## src/rtl/pipeline_pkg.sv

```systemverilog
// pipeline_pkg: shared FSM encoding and constants for the MIPS pipeline control blocks.
package pipeline_pkg;
    typedef enum logic [1:0] {
        RUN     = 2'b00,
        MDBUSY  = 2'b01,
        INTHOLD = 2'b10
    } state_t;
    localparam logic [31:0] EXC_VECTOR = 32'h8000_0180;
    localparam logic [4:0]  REG_ZERO   = 5'd0;
endpackage

```

## src/rtl/pipeline_hazard_ctrl_hazard_detect.sv

```systemverilog
// hazard_detect: combinational load-use detection between the EX load and the ID sources.
module hazard_detect
    import pipeline_pkg::*;
(
    input  logic       MemReadEX,
    input  logic [4:0] regwriteaddrEX,
    input  logic [4:0] rsaddrID,
    input  logic [4:0] rtaddrID,
    input  logic       UseRtID,
    output logic       lu
);
    assign lu = MemReadEX && (regwriteaddrEX != REG_ZERO) &&
                ((regwriteaddrEX == rsaddrID) || (UseRtID && (regwriteaddrEX == rtaddrID)));
endmodule

```

## src/rtl/pipeline_hazard_ctrl.sv

```systemverilog
// pipeline_hazard_ctrl: prioritised stall/flush sequencer for load-use, control,
// MUL/DIV occupancy and interrupt-entry hazards.
module pipeline_hazard_ctrl
    import pipeline_pkg::*;
#(
    parameter int MULDIV_CYCLES = 32,
    parameter int CNT_W         = 6
) (
    input  logic       clk,
    input  logic       reset,
    input  logic       intterupt,
    input  logic       IntEnable,
    input  logic       MemReadEX,
    input  logic [4:0] regwriteaddrEX,
    input  logic [4:0] rsaddrID,
    input  logic [4:0] rtaddrID,
    input  logic       UseRtID,
    input  logic       JumpID,
    input  logic       BranchTakenEX,
    input  logic       MulDivStartEX,
    input  logic       MulDivReqID,
    output logic       PCWrite,
    output logic       IFIDWrite,
    output logic       IFIDFlush,
    output logic       IDEXBubble,
    output logic       PCSelInt,
    output logic       IntAck,
    output logic       MulDivBusy,
    output logic       MulDivDone
);
    state_t             state_q, state_d;
    logic [CNT_W-1:0]   cnt_q, cnt_d;
    logic               lu, mdh, int_c;

    hazard_detect u_hazard_detect (
        .MemReadEX      (MemReadEX),
        .regwriteaddrEX (regwriteaddrEX),
        .rsaddrID       (rsaddrID),
        .rtaddrID       (rtaddrID),
        .UseRtID        (UseRtID),
        .lu             (lu)
    );

    assign mdh   = (state_q == MDBUSY) && MulDivReqID;
    assign int_c = intterupt && IntEnable && (state_q == RUN);

    always_comb begin
        state_d    = state_q;
        cnt_d      = cnt_q;
        PCWrite    = 1'b1;
        IFIDWrite  = 1'b1;
        IFIDFlush  = 1'b0;
        IDEXBubble = 1'b0;
        PCSelInt   = 1'b0;
        IntAck     = 1'b0;
        MulDivBusy = 1'b0;
        MulDivDone = 1'b0;
        if (int_c) begin
            IntAck     = 1'b1;
            PCSelInt   = 1'b1;
            IFIDFlush  = 1'b1;
            IDEXBubble = 1'b1;
        end else if (BranchTakenEX) begin
            IFIDFlush  = 1'b1;
            IDEXBubble = 1'b1;
        end else if (lu || mdh) begin
            PCWrite    = 1'b0;
            IFIDWrite  = 1'b0;
            IDEXBubble = 1'b1;
        end else if (JumpID) begin
            IFIDFlush  = 1'b1;
        end
        // An interrupt coincident with a MUL/DIV start squashes it; it re-executes after the handler.
        case (state_q)
            RUN: begin
                if (int_c) begin
                    state_d = INTHOLD;
                end else if (MulDivStartEX) begin
                    state_d = MDBUSY;
                    cnt_d   = CNT_W'(MULDIV_CYCLES - 1);
                end
            end
            MDBUSY: begin
                MulDivBusy = 1'b1;
                if (cnt_q == '0) begin
                    MulDivDone = 1'b1;
                    state_d    = RUN;
                end else begin
                    cnt_d = cnt_q - CNT_W'(1);
                end
            end
            INTHOLD: state_d = intterupt ? INTHOLD : RUN;
            default: state_d = RUN;
        endcase
        if (reset) begin
            PCWrite    = 1'b0;
            IFIDWrite  = 1'b0;
            IFIDFlush  = 1'b1;
            IDEXBubble = 1'b1;
            PCSelInt   = 1'b0;
            IntAck     = 1'b0;
            MulDivBusy = 1'b0;
            MulDivDone = 1'b0;
        end
    end

    always_ff @(posedge clk or posedge reset) begin
        if (reset) begin
            state_q <= RUN;
            cnt_q   <= '0;
        end else begin
            state_q <= state_d;
            cnt_q   <= cnt_d;
        end
    end
endmodule

```

## config.mk

```make
export PLATFORM = asap7
export DESIGN_NAME = pipeline_hazard_ctrl
export DESIGN_NICKNAME = d
export VERILOG_FILES = /design/src/rtl/pipeline_pkg.sv /design/src/rtl/pipeline_hazard_ctrl_hazard_detect.sv /design/src/rtl/pipeline_hazard_ctrl.sv
export SDC_FILE = /design/constraint.sdc
export NUM_CORES = 1
export LEC_CHECK = 0
export BUFFER_PORTS_ARGS = -buffer_cell BUFx2_ASAP7_75t_R
export CAP_MARGIN = 20
export CORE_MARGIN = 1.2
export CORE_UTILIZATION = 40
export CORNER = BC
export DETAILED_ROUTE_END_ITERATION = 12
export PLACE_DENSITY = 0.68
export SYNTH_ARGS = -nofsm -noshare
export SYNTH_HDL_FRONTEND = slang
export SYNTH_SLANG_ARGS = --single-unit
```

## constraint.sdc

```tcl
# times in ps, capacitances in fF
create_clock -name clk -period 220 [get_ports clk]
set_input_delay 11 -clock clk [delete_from_list [all_inputs] [get_ports clk]]
set_output_delay 11 -clock clk [all_outputs]
set_load 2 [all_outputs]
```

After elaboration in Yosys (flattened, before gate mapping):

Index checks and enable logic that the tools add are counted.

* flip-flop bits (word level): 8
* output and inout port bits: 8

* muxes and demuxes: 29
* eq/ne operators: 9
* add/subtract/negate cells: 1
* reductions and logical operators: 14

Operators with widths (number)
* 1-bit two-way mux: 20
* 6-bit two-way mux: 3
* 6-bit one-hot mux with 2 select lines: 1
* 5-bit == test: 2
* 2-bit two-way mux: 4
* 1-bit logical AND: 6
* 6-bit logical NOT: 1
* 2-bit != test, second input constant: 3
* 2-bit one-hot mux with 3 select lines: 1
* 6-bit by 1-bit subtractor with 6-bit output, second input constant: 1
* 5-bit nonzero test: 1
* 4-bit AND reduction: 1
* 3-bit != test, second input constant: 1
* 2-bit by 1-bit == test with 1-bit output, second input constant: 1
* 2-bit == test, second input constant: 1
* 2-bit logical NOT: 1
* 1-bit logical OR: 2
* 2-bit by 1-bit != test with 1-bit output, second input constant: 1
* 2-bit AND reduction: 1
* 2-bit nonzero test: 1

Longest topological paths before layout:

Gate-level depths: netlist (run 1).

* depth in word-level cells: 9
* depth in mapped cells: 5
* gate-level depth less buffers: 4

By module:

From an unflattened synthesis (run 1), not the netlist that was laid out.

* cell total of the unflattened synthesis: 72
* area total of the unflattened synthesis: 9.564 um^2

Modules (own cells, without submodules)
* pipeline_hazard_ctrl: instances 1, area an instance 7.363 um^2, cells an instance 57
* hazard_detect: instances 1, area an instance 2.202 um^2, cells an instance 15

Least setup slack after synthesis (run 1):

OpenSTA, ideal clock, no wires.

* path type: register to output
* start: register state_q[0]
* end: output PCWrite
* arrival: 153.3 ps
* path slack: 55.7 ps
* cell stages (with the launch flop): 6
* required time: 209.0 ps
* cell sequence: DFFASRHQNx1 -> AND4x1 -> OR2x2 -> OA21x2 -> OA31x2 -> BUFx2

* word-level cells in the longest chain between the ends: 7

RTL lines
* from (decl): line pipeline_hazard_ctrl.sv:31 `state_t state_q, state_d;`
* from (signal assigned): line pipeline_hazard_ctrl.sv:112 `state_q <= state_d;`
* 2-bit by 1-bit == test with 1-bit output: line pipeline_hazard_ctrl.sv:44 `assign mdh = (state_q == MDBUSY) && MulDivReqID;`
* 1-bit logical AND: line pipeline_hazard_ctrl.sv:44
* 1-bit logical OR: line pipeline_hazard_ctrl.sv:66 `end else if (lu || mdh) begin`
* 1-bit two-way mux (2 in a row)
* 1-bit two-way mux * (2 in a row)
* to (decl): line pipeline_hazard_ctrl.sv:22 `output logic PCWrite,`

Every way passes the cells marked *; elsewhere a longest branch is shown, timed or not.

Final worst setup path (run 1):

* start: register state_q[0]
* end: output IFIDFlush

* word-level cells in the longest chain between the ends: 7

RTL lines
* 2-bit by 1-bit == test with 1-bit output: line pipeline_hazard_ctrl.sv:44
* 1-bit logical AND: line pipeline_hazard_ctrl.sv:44
* 1-bit logical OR: line pipeline_hazard_ctrl.sv:66
* 1-bit two-way mux: line pipeline_hazard_ctrl.sv:66
* 1-bit two-way mux: line pipeline_hazard_ctrl.sv:63 `end else if (BranchTakenEX) begin`
* 1-bit two-way mux *: line pipeline_hazard_ctrl.sv:58 `if (int_c) begin`
* 1-bit two-way mux *: line pipeline_hazard_ctrl.sv:95 `if (reset) begin`
* to (decl): line pipeline_hazard_ctrl.sv:24 `output logic IFIDFlush,`

Marks and branches as above.

==> flow_summary.toml, run 1 <==
[worst_hold_path]
worstHoldStart = "IntEnable"
min_to = "state_q[1]"
hold_depth = 2
hp-class = "input port to register"

[power_and_ir_drop]
vdd_drop_max_mv = 6.07
swShare_pct = 36.6
seqPwrFrac_pct = 38.2
powerDensity_mw_per_mm2 = 15200
switching_power_mw = 0.0791
combPwrFrac_pct = 45.6
power_frac_clock_pct = 16.2
p_leak_nw = 8.01
p_int_mw = 0.137

[setup_path]
startpoint = "state_q[0]"
reg2reg_to = "cnt_q[3]"
cp_num_buf_inv = 1
cp_data_arrival_time_ps = 188
worst_ep_required_time_ps = 209
rr_startpoint = "state_q[1]"
r2r_cells = 4
worstPathCellList = "AND4x1 > OR3x1 > AO21x1 > OA31x2 > BUFx2"
slowest_stage = "DFFASRHQNx1"
cp-start-kind = "register"
rrSetupSlack_ps = 51
crit_path_max_fanout = 8
critPathTopFamily = "flip-flops"
end_kind = "primary output"
crit_type = "register to primary output"
critPathMaxStageDelay_ps = 57

[route]
drc = 0
drt-initial-drc-count = 7
vias_per_cell = 5.76
vias = 893
drt_first_pass_iters = 3
wl_um = 220
drtAntennaViolNets = 0
post_drt_wl_per_cell_um = 1.42

[synth]
avgSynthCellArea_um2 = 0.134
seq_area_frac_synth_pct = 29.1
yosysMostFrequentCell = "INVx1"
synth_area_leader_cell = "DFFASRHQNx1"
synthXorXnorAreaFrac_pct = 15.4
yosys-top-cells-count = "INVx1 (10), XOR2x2 (9), DFFASRHQNx1 (8)"
ys_warn_count = 1
mappedNetlistArea_um2 = 10.4
yosys.area_share.simple_pct = 25.7
synth_comb_area_leader = "simple AND/OR/NAND/NOR gates"
ys.flop_type = "DFFASRHQNx1"
syn_inst = 78
ys_types = 29
yosys.area_share.adder_pct = 0
netlist.area_leader.share_pct = 29.1
synthArstFlopShare_pct = 100
synth-compound-area-share_pct = 23.8
ys_ff_latch = 8
yosys-top-cells-area = "DFFASRHQNx1 (29%), XOR2x2 (14%), OA21x2 (4.9%), INVx1 (4.2%), OA31x2 (4.2%)"

[die]
core-area_um2 = 24.4
die_area_um2 = 56.3
fp-row-count = 18
start_util_pct = 42.7
die_h_um = 7.51
die_width_um = 7.51
io_pins = 33

[finish]
multi_input_area_um2 = 6.77
diodes = 0
regArea_um2 = 3.03
syn_to_final_growth_pct = 36.8
n_fill_cell = 149
drive_gt1_share_pct = 53.8
fin_nets = 146

[placed_design]
place_ws_ps = 51.9
io_buffers = 32
hpwlAfterDp_um = 194
place.gp.congestion = 0.489

[global_route]
grt_pass1_vias = 885
grt_pass1_wl_um = 364
grt_use_total_pct = 4.87
grt_max_degree = 12
grt-ovfl-total = 0

[timing]
worst-slew-pin-transition_ps = 63.8
period_share_pct = 90.5
post-route-min-period_ps = 199
rsz0062_at_grt = "false"
drv_slew = 0
max_freq_mhz = 5020
fin_ws_ps = 21.0
hold_viol_final = 0
relSlewSlack_pct = 80.1
finClkSkew_ps = 1.29
tns_ps = 0
setup_violations = 0

[clock_network]
cts_sinks = 8
cts_tree = "built"
clkTransAtPathRegs_ps = 10
numCtsBuffers = 3
clock_latency_ps = 27
cts_buffer_depth = 2
cts-root-buf = "BUFx2"
htreeDepth = 1

[outcome]
outcome = "completed"

[job]
cap_violations = 0
power groups by stage:
stage	Combinational [mW]	Clock, mW	Sequential [mW]
after floorplan	0.0776	0	0.0812
after global placement	0.0979	0	0.0836
after detailed placement	0.0983	0	0.0836
after CTS	0.0989	0.0359	0.0827
after global routing	0.104	0.0373	0.0838
final	0.0986	0.0351	0.0826
final cells by class:
cell class | instances | area share, %
Sequential cell | 8 | 21.3
Clock buffer | 3 | 1.53
Multi-Input combinational cell | 57 | 47.4
Inverter | 10 | 3.07
Tie cell | 8 | 2.45
Timing Repair Buffer | 33 | 16.9
Tap cell | 36 | 7.36
worst max path at each step:
stage,to,slack [ps],depth (start not counted)
6_report,IFIDFlush,21,5
5_1_grt,IFIDFlush,15,5
4_1_cts,IFIDFlush,21,5
3_5_place_dp,IFIDFlush,52,5
3_3_place_gp,IFIDFlush,53,5
2_1_floorplan,PCWrite,56,5
cell usage in the layout (no fill, tap or decap):
| cell type | n |
|---|---|
| AO221x1 | 1 |
| OR5x1 | 3 |
| OA31x2 | 2 |
| NOR2x2 | 1 |
| OR4x1 | 1 |
| OR2x2 | 1 |
| INVx1 | 10 |
| OR3x1 | 5 |
| AO21x1 | 2 |
| OR3x2 | 1 |
| BUFx2 | 36 |
| AOI211x1 | 1 |
| OA211x2 | 1 |
| AND3x1 | 4 |
| NOR2x1 | 1 |
| AND2x2 | 4 |
| XNOR2x2 | 1 |
| AO221x2 | 1 |
| OA21x2 | 5 |
| NAND2x1 | 4 |
| TIEHIx1 | 8 |
| XOR2x2 | 9 |
| AOI21x1 | 3 |
| AND4x1 | 2 |
| DFFASRHQNx1 | 8 |
| AO22x2 | 1 |
| AND4x2 | 1 |
| AOI22x1 | 1 |
| OAI21x1 | 1 |
sequential cells by signal (all words and copies together), names as in the netlist:
name     count
cnt_q        6
state_q      2
layer usage:
metal	GRT usage [%]	wire length, µm	up-vias
M1	-	-	351
M2	9.99	77	449
M7	0	0	-
M5	3.41	28	0
M6	0	0	0
M3	8.15	91	64
M4	2.68	22	29
repair_timing:
action                    4_1_cts  5_1_grt
hold buffers                    1        0
hold endpoints to repair        8        0
gates resized for setup         0        0
setup buffers                   0        0
through the flow:
step / power (mW) / hold slack [ps] / instances / area (µm²) / utilization, %
global placement: 0.182 / 26.0 / 151 / 14.0 / 57.2
floorplan: 0.159 / 9.19 / 85 / 10.7 / -
global route: 0.225 / 0.176 / 155 / 14.3 / 58.4
finish: 0.216 / 0.634 / 155 / 14.3 / 58.4
CTS: 0.218 / 0.0925 / 155 / 14.3 / 58.4
detailed placement: 0.182 / 26.0 / 151 / 14.0 / 57.2
logic make-up after synthesis:
logic type / after synthesis
compound gates: 19
other cells: 1
xor+xnor: 10
simple gates: 28
buf+inv: 12
flops: 8
(Power assumes the default switching activity.)
==> run 2: changes to the inputs <==
Settings changed: ABC_AREA set to 1, PLACE_DENSITY 0.68 to 0.67.
==> run 2 against run 1 <==
Against the previous run: sequential share of layout area down 1.4 points; non-clock buffer count up 3; sequential power up 36%; area after synthesis up 10%; total power up 96%; combinational power rose to 2.8 times the previous value; clock skew up 0.26 ps; maximum frequency up 2.5%; critical endpoint is now PCWrite; highest routed layer unchanged.
==> flow_summary.toml, run 2 <==
[timing]
finClkSkew_ps = 1.54
drv_slew = 0
setup_violations = 0
worst-slew-pin-transition_ps = 61.7
period_share_pct = 88.3
rsz0062_at_grt = "false"
hold_viol_final = 0
relSlewSlack_pct = 80.7
max_freq_mhz = 5150
tns_ps = 0
post-route-min-period_ps = 194

[setup_path]
critPathMaxStageDelay_ps = 45
cp-start-kind = "register"
crit_path_max_fanout = 7
cp_num_buf_inv = 3
end_kind = "primary output"
cp_data_arrival_time_ps = 183
slowest_stage = "DFFASRHQNx1"
crit_type = "register to primary output"
critPathTopFamily = "buffers and inverters"
rr_startpoint = "cnt_q[2]"
worst_ep_required_time_ps = 209
path_common_cell = "NAND2x1"
startpoint = "state_q[1]"
worstPathCellList = "INVx1 > NOR2x1 > BUFx3 > NAND2x1 > NAND2x1 > AOI21x1 > BUFx2"

[global_route]
grtUsagem4_pct = 1.46
m2_usage_pct = 11.6
grt_max_degree = 12
grt-ovfl-total = 0
grt_use_total_pct = 4.79
grt_pass1_vias = 828
grt.busiest_layer = "M2"
grt_pass1_wl_um = 377
use_m3_pct = 8.65

[finish]
n_fill_cell = 156
diodes = 0
stdcell_count = 164
drive_gt1_share_pct = 50.8
layout_commonest_cell = "BUFx2"
top_regs = "cnt_q (6), state_q (2)"
regMostFlops = "cnt_q"
largest_reg_flops = 6
fin_nets = 153
syn_to_final_growth_pct = 33.0
layout_common_cells = "BUFx2 (36), OAI21x1 (15), XNOR2x2 (10)"

[outcome]
outcome = "completed"

[clock_network]
cts-root-buf = "BUFx2"
cts_buffer_depth = 2
postCtsSetupRepairBufs = 0
clock_latency_ps = 27
cts_sinks = 8
numCtsBuffers = 3
clkTransAtPathRegs_ps = 11
htreeDepth = 1
cts_tree = "built"

[synth]
ys_ff_latch = 8
avgSynthCellArea_um2 = 0.135
yosysMostFrequentCell = "OAI21x1"
ys_types = 24
seq_area_frac_synth_pct = 26.4
yosys-top-cells-count = "OAI21x1 (15), XNOR2x2 (10), NAND2x1 (9)"
mappedNetlistArea_um2 = 11.5
yosys-top-cells-area = "DFFASRHQNx1 (26%), OAI21x1 (15%), XNOR2x2 (14%), NAND2x1 (6.9%), AOI21x1 (4.1%)"
synthArstFlopShare_pct = 100
ys.flop_type = "DFFASRHQNx1"
netlist.area_leader.share_pct = 26.4
syn_inst = 85
ys_warn_count = 1
synth_area_leader_cell = "DFFASRHQNx1"

[route]
drtAntennaViolNets = 0
wl_um = 222
vias_per_cell = 5.21
post_drt_wl_per_cell_um = 1.35
drc = 0
vias = 855
drt_first_pass_iters = 2
drt-initial-drc-count = 13

[die]
fp-row-count = 19
die_area_um2 = 60.2
core-area_um2 = 27.1
die_width_um = 7.76
die_h_um = 7.76
start_util_pct = 42.3
io_pins = 33

[job]
cap_violations = 0

[placed_design]
hpwlAfterDp_um = 196
place.gp.congestion = 0.475
io_buffers = 32
dp_cells = 160

[power_and_ir_drop]
powerDensity_mw_per_mm2 = 27800
vdd_drop_max_mv = 11.0
p_leak_nw = 8.49
power_mw = 0.425

[worst_hold_path]
worstHoldStart = "IntEnable"
hp-class = "input port to register"
## run 2: changes by cell type after synthesis, sizes merged, moves of 4 or more
cell,before,now
NAND2,4,10
OA21,5,1
OAI21,1,15
OR3,6,1
XNOR2,1,10
XOR2,9,2
## run 2: area by class of cell
cell class	count	area [µm²]	share of cell area [%]
clock buffers	3	0.219	1.43
inverters	7	0.350	2.29
multi-input cells	64	7.55	49.4
flip-flops and latches	8	3.03	19.8
well taps	38	1.11	7.25
tie cells	8	0.350	2.29
repair buffers	36	2.67	17.5
## run 2: power breakdown
group / internal [mW] / switching [mW] / leakage (nW)
registers: 0.0879 / 0.0238 / 0.932
clock network: 0.0182 / 0.0177 / 0.130
logic: 0.120 / 0.157 / 7.42
## run 2: final timing paths
path | end | slack [ps] | depth (start not counted)
max | PCWrite | 26 | 7
min | state_q[1] | 6 | 2
max reg2reg | cnt_q[3] | 43 | 6
min reg2reg | cnt_q[4] | 39 | 1
max in group asynchronous | cnt_q[3] | 197 | 3
min in group asynchronous | state_q[1] | 9 | 3
## run 2: what timing repair did
item,CTS,global route
endpoints found under the hold margin,8,0
gates resized for setup,0,0
hold buffers,1,0
## run 2: through the flow
stage	hold slack (ps)	cell area, µm²	setup slack (ps)	util, %
after floorplan	8.17	11.8	39.7	-
after global placement	25.7	15.0	47.7	55.2
after detailed placement	25.6	15.0	45.1	55.2
after CTS	6.11	15.3	25.3	56.3
after global routing	4.70	15.3	15.2	56.3
final	6.18	15.3	25.8	56.3
## run 2: kinds of logic after synthesis
| group | synth area share, % |
|---|---|
| other cells | 0.381 |
| xor+xnor | 16.8 |
| compound gates | 21.2 |
| buf+inv | 7.49 |
| simple gates | 27.8 |
| flops | 26.4 |
## run 2: per-layer routing
layer  wire length [µm]  up-vias  share of wire, %
M7                    0        -                 0
M2                   87      437                39
M6                    0        0                 0
M3                   99       48                45
M5                    9        0               4.1
M1                    -      349                 -
M4                   25       21                11
==> run 3: changes to the inputs <==
Settings changed: ABC_AREA 1 to not set, CORE_MARGIN 1.2 to 0.75, PLACE_DENSITY 0.67 to 0.68.
==> run 3 against run 2 <==
Against the previous run: via count grew 6.8%; combinational power shrank 64%; cell area shrank 6.2%; largest power group unchanged.
==> flow_summary.toml, run 3 (synthesis results as in run 1) <==
[finish]
layout_common_cells = "BUFx2 (37), INVx1 (10), XOR2x2 (9)"
diodes = 0
drive_gt1_share_pct = 54.2
layout_commonest_cell = "BUFx2"
fin_area_um2 = 14.3
regMostFlops = "cnt_q"
largest_reg_flops = 6
syn_to_final_growth_pct = 37.5
fin_nets = 147
top_regs = "cnt_q (6), state_q (2)"

[route]
vias_per_cell = 5.85
wl_um = 219
post_drt_wl_per_cell_um = 1.40
drc = 0
drt-initial-drc-count = 14
drt_first_pass_iters = 2
vias = 913
drtAntennaViolNets = 0

[power_and_ir_drop]
powerDensity_mw_per_mm2 = 15300
vdd_drop_max_mv = 8.41
p_leak_nw = 8.05
power_mw = 0.219

[setup_path]
reg2reg_to = "cnt_q[3]"
crit_path_max_fanout = 8
end_kind = "primary output"
cp_data_arrival_time_ps = 189
rr_startpoint = "state_q[1]"
crit_type = "register to primary output"
r2r_cells = 4
critPathMaxStageDelay_ps = 57
rrSetupSlack_ps = 52
slowest_stage = "DFFASRHQNx1"
cp-start-kind = "register"
worstPathCellList = "AND4x1 > OR3x1 > AO21x1 > OA31x2 > BUFx2"
worst_ep_required_time_ps = 209

[clock_network]
cts_buffer_depth = 2
cts-root-buf = "BUFx2"
ctsResizeCount = 0
clock_latency_ps = 28
numCtsBuffers = 3
postCtsSetupRepairBufs = 0
htreeDepth = 1
cts_sinks = 8
cts_tree = "built"
cts_hold_buffers = 1
clkTransAtPathRegs_ps = 11

[placed_design]
io_buffers = 32
placed_cell_area_um2 = 14.0
place_ws_ps = 51.2
place.gp.congestion = 0.509
hpwlAfterDp_um = 186

[timing]
drv_slew = 0
finClkSkew_ps = 1.66
hold_viol_final = 0
tns_ps = 0
period_share_pct = 91.0
post-route-min-period_ps = 200
rsz0062_at_grt = "false"
fin_ws_ps = 19.9
setup_violations = 0
relSlewSlack_pct = 79.4
max_freq_mhz = 5000
worst-slew-pin-transition_ps = 65.8

[die]
io_pins = 33
start_util_pct = 42.3
die_h_um = 6.61
die_area_um2 = 43.6
fp-row-count = 18
die_width_um = 6.61
core-area_um2 = 24.7

[worst_hold_path]
min_to = "state_q[1]"
worstHoldStart = "intterupt"
hp-class = "input port to register"
hold_depth = 3

[global_route]
grt_pass1_wl_um = 364
grt-ovfl-total = 0
grt_pass1_vias = 914
grt_use_total_pct = 6.57
grt_max_degree = 12

[job]
cap_violations = 0

[outcome]
outcome = "completed"
==> run 3: cell count changes in the layout (fill, tap and decap cells not counted), sizes merged, moves of 3 or more <==
cell and delta:
OAI21 -14, XNOR2 -9, XOR2 +7, NAND2 -6, OR3 +5, OA21 +4
INV +3, NOR2 -3, OR5 +3
==> run 3: metal layers <==
layer / part of all wire (%) / global-route usage, % / up-vias / wire length [µm]
M4: 9.1 / 3.16 / 26 / 20
M3: 48 / 13.4 / 81 / 106
M5: 5.9 / 1.84 / 0 / 13
M7: 0 / 0 / - / 0
M1: - / - / 353 / -
M6: 0 / 0 / 0 / 0
M2: 36 / 13.7 / 453 / 78
==> run 3: critical path: cells and delay by family, from the launching register on <==
family	cells	cell delay (ps)
AOI/OAI and AO/OA	2	36
buffers and inverters	1	15
DFF	1	57
and+or+nand+nor	2	52
==> run 3: metrics by stage <==
stage               hold WS, ps  std cells  utilization (%)
floorplan                  9.19         85                -
global placement           26.2        151             56.6
detailed placement         26.0        151             56.6
CTS                      0.0739        155             57.8
global route               7.94        156             58.1
finish                     7.93        156             58.1
==> run 3: worst max path at each step <==
stage / cells past startpoint / startpoint / endpoint
3_3_place_gp: 5 / state_q[1] / IFIDWrite
2_1_floorplan: 5 / state_q[0] / PCWrite
6_report: 5 / state_q[0] / IFIDFlush
4_1_cts: 5 / state_q[0] / IFIDFlush
3_5_place_dp: 5 / state_q[0] / IFIDFlush
5_1_grt: 5 / state_q[0] / IFIDFlush
==> run 3: power by group <==
group | internal (mW) | switching (mW)
Sequential | 0.0646 | 0.0181
Clock | 0.0183 | 0.0186
Combinational | 0.0546 | 0.0450
==> run 3: final cells by class <==
type | instances | area (µm²)
fillers | 151 | 10.3
tie cells | 8 | 0.350
inverters | 10 | 0.437
repair buffers | 34 | 2.48
flip-flops and latches | 8 | 3.03
clock buffers | 3 | 0.219
multi-input cells | 57 | 6.77
well taps | 36 | 1.05
